--- src/rtl/mux_fases.sv ---
`default_nettype none
// ============================================================================
//  Module   : mux_fases
//  Purpose  : Phase-slotted N-to-1 register multiplexer. A free-running
//             modulo-PERIOD phase counter picks one edge per instruction
//             period. On that edge the word selected by `control` is latched
//             into a held output register.
//
//  Ports    : clock     - system clock, rising edge
//             reset     - synchronous, active-high, overrides everything
//             stall     - freezes the phase counter and suppresses capture
//             control   - input select, only looked at on capture edges
//             entradas  - NUM_IN packed words, word k = [k*WIDTH +: WIDTH]
//             saida     - captured word, held between captures
//             valido    - one-cycle pulse in the cycle after each capture
//             erro_sel  - sticky: a capture saw control >= NUM_IN
//             fase      - current phase counter value
//
//  Revision : 1.0 - initial release
// ============================================================================
module mux_fases #(
    parameter int WIDTH         = 32,
    parameter int NUM_IN        = 4,
    parameter int SEL_W         = 2,
    parameter int PERIOD        = 10,
    parameter int CAPTURE_PHASE = 4,
    parameter int PHASE_W       = 4
) (
    input  logic                      clock,
    input  logic                      reset,
    input  logic                      stall,
    input  logic [SEL_W-1:0]          control,
    input  logic [NUM_IN*WIDTH-1:0]   entradas,
    output logic [WIDTH-1:0]          saida,
    output logic                      valido,
    output logic                      erro_sel,
    output logic [PHASE_W-1:0]        fase
);

    // One extra bit so the range check also works when NUM_IN == 2**SEL_W.
    localparam logic [SEL_W:0]   c_NUM_IN   = (SEL_W+1)'(NUM_IN);
    localparam logic [PHASE_W-1:0] c_LAST   = PHASE_W'(PERIOD - 1);
    localparam logic [PHASE_W-1:0] c_CAPTURE = PHASE_W'(CAPTURE_PHASE);

    logic [PHASE_W-1:0] r_fase;
    logic [WIDTH-1:0]   r_saida;
    logic               r_valido;
    logic               r_erro;

    logic [PHASE_W-1:0] w_fase_next;
    logic               w_capture;
    logic               w_sel_ok;
    logic [WIDTH-1:0]   w_sel_word;

    // Counter wraps explicitly at PERIOD-1, so it never reaches PERIOD even
    // when PERIOD is not a power of two.
    assign w_fase_next = (r_fase == c_LAST) ? '0 : r_fase + PHASE_W'(1);

    // Capture is keyed on the phase being entered, not the current one; a
    // stalled edge never advances the counter, so a pending capture simply
    // waits for the counter to move again.
    assign w_capture = !stall && (w_fase_next == c_CAPTURE);

    assign w_sel_ok = ({1'b0, control} < c_NUM_IN);

    always_comb begin
        w_sel_word = '0;
        for (int k = 0; k < NUM_IN; k++) begin
            if (control == SEL_W'(k)) begin
                w_sel_word = entradas[k*WIDTH +: WIDTH];
            end
        end
    end

    always_ff @(posedge clock) begin
        if (reset) begin
            r_fase   <= '0;
            r_saida  <= '0;
            r_valido <= 1'b0;
            r_erro   <= 1'b0;
        end else if (stall) begin
            r_valido <= 1'b0;
        end else begin
            r_fase   <= w_fase_next;
            r_valido <= w_capture;
            if (w_capture) begin
                // Out-of-range select still produces a strobe but keeps the
                // previous word and flags the error until the next reset.
                if (w_sel_ok) begin
                    r_saida <= w_sel_word;
                end else begin
                    r_erro  <= 1'b1;
                end
            end
        end
    end

    assign saida    = r_saida;
    assign valido   = r_valido;
    assign erro_sel = r_erro;
    assign fase     = r_fase;

endmodule
`default_nettype wire
--- config.mk ---
export PLATFORM = ihp-sg13g2
export DESIGN_NAME = mux_fases
export DESIGN_NICKNAME = d
export VERILOG_FILES = /design/src/rtl/mux_fases.sv
export SDC_FILE = /design/constraint.sdc
export NUM_CORES = 1
export LEC_CHECK = 0
export BUFFER_PORTS_ARGS = -buffer_cell sg13g2_buf_4
export CORE_MARGIN = 24
export CORE_UTILIZATION = 44
export CTS_CLUSTER_DIAMETER = 150
export DETAILED_ROUTE_END_ITERATION = 8
export HOLD_SLACK_MARGIN = 0.15
export PLACE_DENSITY = 0.78
export SLEW_MARGIN = 20
export SYNTH_ARGS = -nofsm -noshare
export SYNTH_HDL_FRONTEND = slang
export SYNTH_SLANG_ARGS = --single-unit
export TNS_END_PERCENT = 1
--- constraint.sdc ---
create_clock -name clock -period 1.2 [get_ports clock]
set_input_delay 0.18 -clock clock [delete_from_list [all_inputs] [get_ports clock]]
set_output_delay 0.18 -clock clock [all_outputs]
set_load 0.02 [all_outputs]
; ---- Yosys cells after proc, flatten, opt, wreduce, memory -nomap -nowiden
; Index checks and enable logic that the tools add are counted.
[op_classes]
eq_ne = 5
n_bitwise = 1
mux = 5
reduce_logical = 5
n_addsub = 1
[ops]
columns = cell, count
row1 = 32-bit two-way mux, 4
row2 = "4-bit by 1-bit adder with 4-bit output, second input constant", 1
row3 = "2-bit equality test, second input constant", 2
row4 = "4-bit by 3-bit equality test with 1-bit output, second input constant", 1
row5 = "4-bit equality test, second input constant", 1
row6 = 4-bit two-way mux, 1
row7 = "2-bit by 1-bit equality test with 1-bit output, second input constant", 1
row8 = 2-bit logical NOT, 1
row9 = 2-bit AND reduction, 1
row10 = 2-bit OR reduction, 1
row11 = 1-bit logical AND, 1
row12 = 1-bit logical NOT, 1
row13 = 1-bit NOT, 1
[totals]
wordCells = 20
output_inout_bits = 38
input_bits = 133
reg_bits = 37

; ---- Depth between registers and ports, before layout
[depth]
depth_word = 5
depth_mapped = 6
mapped_depth_nobuf = 4

; ---- Worst setup path after synthesis
; No wires, ideal clock.
[synth_path]
path_kind = reg-to-reg
from = register r_fase[1] (netlist: fase[1])
to = register r_saida[0] (netlist: saida[0])
path_stages_with_launch = 6
period_less_slack_ps = 1130
path_buffers = 1
path_slack_ps = 70
arrival_time_ps = 1002
t_required_ps = 1072
setup_time_ps = 128
path_cell_list = dfrbpq_1 nand3b_1 nor4_2 buf_8 nand2_1 o21ai_1
[synth_via]
elab_chain_len = 5
word_cells_on_any_way = 6
cone_classes = add/sub (1) / eq/ne (2) / mux (1) / reduce/logical (2)
[synth_lines]
columns = item, line_no
row1 = "start, declared", 45  ; logic [PHASE_W-1:0] r_fase;
row2 = "start signal, assigned", 84  ; r_fase <= w_fase_next;
row3 = 4-bit by 1-bit adder with 4-bit output or 4-bit equality test (tied branches), 57  ; assign w_fase_next = (r_fase == c_LAST) ? '0 : r_fase + PHASE_W'(1);
row4 = 4-bit two-way mux *, 57
row5 = 4-bit by 3-bit equality test with 1-bit output *, 62  ; assign w_capture = !stall && (w_fase_next == c_CAPTURE);
row6 = 1-bit logical AND *, 62
row7 = 2-bit AND reduction (no source line) *, --
row8 = "end signal, assigned", 90  ; r_saida <= w_sel_word;
row9 = "end, declared", 46  ; logic [WIDTH-1:0] r_saida;
; Every way passes the cells marked *; elsewhere a longest branch is shown, timed or not.
; A chain may end at the register's enable or synchronous reset.

==> impl_metrics.yaml <==
cells_and_area:
  multi_input_area_mm2: 0.00193
  instances_no_fill: 426
  nets: 558
  drive_above_1_share: 0.453
  antenna_cells: 0
  area_growth_pct: 70.4
  layout.area.seq_mm2: 0.00181
  fillers: 357
timing:
  worst_pin_slew_ns: 0.235
  slew-limit-headroom: 0.906
  worst_slack_ns: 0.0723
  finalSetupViolCount: 0
  hold_viol: 0
  rsz0062_at_grt: "no"
  timing.final.crit_share: 0.940
  final.setup.tns_ns: 0
  drv_slew: 0
  drv_fanout: 0
  post-route-min-period_ns: 1.13
  max_freq_ghz: 0.887
  finClkSkew_ns: 0.00362
pwr:
  intPower_mw: 2.33
  clock_power_share: 0.203
  ir_drop_v: 0.00623
  pwr-share-comb: 0.185
  p_switching_mw: 0.442
  p_leak_nw: 176
  p_seq_frac: 0.612
  cellPowerDensity_mw_per_mm2: 395
  switching_share: 0.160
logic_synthesis:
  synth_top_area_share: 0.441
  synth_cell_types: 19
  avgSynthCellArea_um2: 20.4
  synth_area_leader_cell: "dfrbpq_1"
  synth_seq_cells: 37
  synthTopCellsByCount: "dfrbpq_1, o21ai_1, nand2_1, inv_1, mux4_1"
  synth_area_leaders: "dfrbpq_1, mux4_1, o21ai_1"
  synth_cells: 202
  synth-main-ff-cell: "dfrbpq_1"
  yosysMostFrequentCell: "dfrbpq_1"
  yosysSeqAreaShare: 0.441
  yosysWarnings: 1
  synth_area_mm2: 0.00411
outcome:
  status: "completed"
critical_path:
  path_max_fanout: 8
  critical_path_required_ns: 1.28
  ff2ff_path_depth: 6
  crit_path_top_delay_cell: "dlygate4sd3_1"
  path_buf_inv: 4
  cp_cell_sequence: "dlygate4sd3_1 > buf_4 > nor4_2 > buf_2 > buf_2 > nand2_1 > o21ai_1"
  reg2reg_slack_ns: 0.11
  max_stage_delay_ns: 0.37
  path_common_cell: "buf_2"
  worstPathArrival_ns: 1.21
  crit_path_start_kind: "input port"
  endpoint_kind: "flop"
  crit_family: "buffers and inverters"
  cp.depth: 7
  worstSetupPathType: "in -> reg"
placement:
  gp_congestion: 0.600
  hpwl_um: 11800
  pre_cts_ws_ns: 0.0486
  dp_cells: 413
  place.port_buffers: 169
floorplan:
  fp.dieH_um: 145
  taps: 0
  dieArea_mm2: 0.0209
  ios: 171
  start_util: 0.470
  rows: 24
  fp.dieW_um: 145
  core-area_mm2: 0.00875
routing:
  vias: 2131
  drt_first_pass_iters: 4
  wl_metal4_um: 208
  wirelength_um: 13200
  antenna_left: 0
  drt_iter0_markers: 134
  wire_per_inst_um: 30.9
  viasPerCell: 5.00
  wl_metal2_um: 7190
  metal3_length_um: 5770
  drc: 0
grt:
  grt_first_pass_wirelength_um: 18900
  grt_pass1_vias: 2370
  track_usage: 0.0842
  grt_overflow: 0
  antenna_found_initial: 0
  grt_max_degree: 9
min_path:
  hold_class: "in -> reg"
  min_path_cells: 3
clock_tree:
  root_buffer: "buf_4"
  clock-sinks: 37
  cts_setup_buffers: 0
  clock_latency_ns: 0.22
  cts_buffers: 9
  htree_levels: 3
  clockBufferDepth: 2
  cts_tree: "built"
  clk_pin_slew_ns: 0.04
run:
  cap_violations: 0
[timing repair]
action,CTS,global route
endpoints found under the hold margin,4,0
endpoints found under the setup margin,0,12
resized for setup,0,1
hold buffers,1,0
[worst register-to-register path: cells and delay by family, from the launching register on]
family	cells	stage delay, ns
buf+inv	2	0.29
flops	1	0.24
simple gates	3	0.37
compound gates	1	0.05
[area by class of cell]
cell class,instances,share of cell area
Sequential cell,37,0.259
Clock inverter,3,0.00233
Inverter,32,0.0249
Clock buffer,9,0.0186
Timing Repair Buffer,192,0.380
Tie cell,38,0.0393
Multi-Input combinational cell,115,0.276
[path summary, 6_finish.rpt]
kind	to	from
hold reg to reg	saida[0]	saida[0]
hold / removal	fase[0]	stall
setup reg to reg	saida[28]	fase[1]
setup / recovery	saida[28]	reset
[layout by cell type, fill, tap and decap left out, drive strengths merged]
cell type	count
dlygate4sd3	1
nand3b	1
inv	35
nor4	1
nor2b	2
nor2	3
tielo	1
or2	1
mux4	32
dfrbpq	37
a21oi	2
nand2	33
tiehi	37
nand2b	2
xor2	2
buf	200
o21ai	34
nor3	2
[routing by layer]
metal	up-vias	part of all wire	GRT usage
Metal1	1173	-	-
Metal2	935	0.55	0.217
Metal3	23	0.44	0.127
Metal4	0	0.016	0.00365
Metal5	-	0	0
[logic make-up after synthesis]
kind of cell	after synthesis	share of synthesized area
buf+inv	48	0.0856
simple gates	45	0.0873
flops	37	0.441
compound gates	36	0.0794
mux	32	0.296
xor+xnor	2	0.00706
other cells	2	0.00353
[power by group through the flow]
stage / clock network [mW] / registers, mW / logic (mW)
floorplan: 0 / 1.72 / 0.210
global placement: 0 / 1.71 / 0.500
detailed placement: 0 / 1.72 / 0.509
CTS: 0.580 / 1.69 / 0.512
global route: 0.629 / 1.69 / 0.546
finish: 0.563 / 1.69 / 0.512
[state kept, by name (all words and copies together) (netlist names)]
| name | count |
|---|---|
| valido | 1 |
| saida | 32 |
| fase | 4 |
[through the flow]
stage          hold WS [ns]  area, um2  power, mW  utilization
2_1_floorplan         0.233       4370       1.93            -
4_1_cts               0.160       7010       2.79        0.801
3_5_place_dp          0.293       6840       2.22        0.782
5_1_grt               0.157       7010       2.87        0.801
3_3_place_gp          0.289       6840       2.21        0.782
6_report              0.166       7010       2.77        0.801
Note: power is estimated with default switching activity, not from simulation.
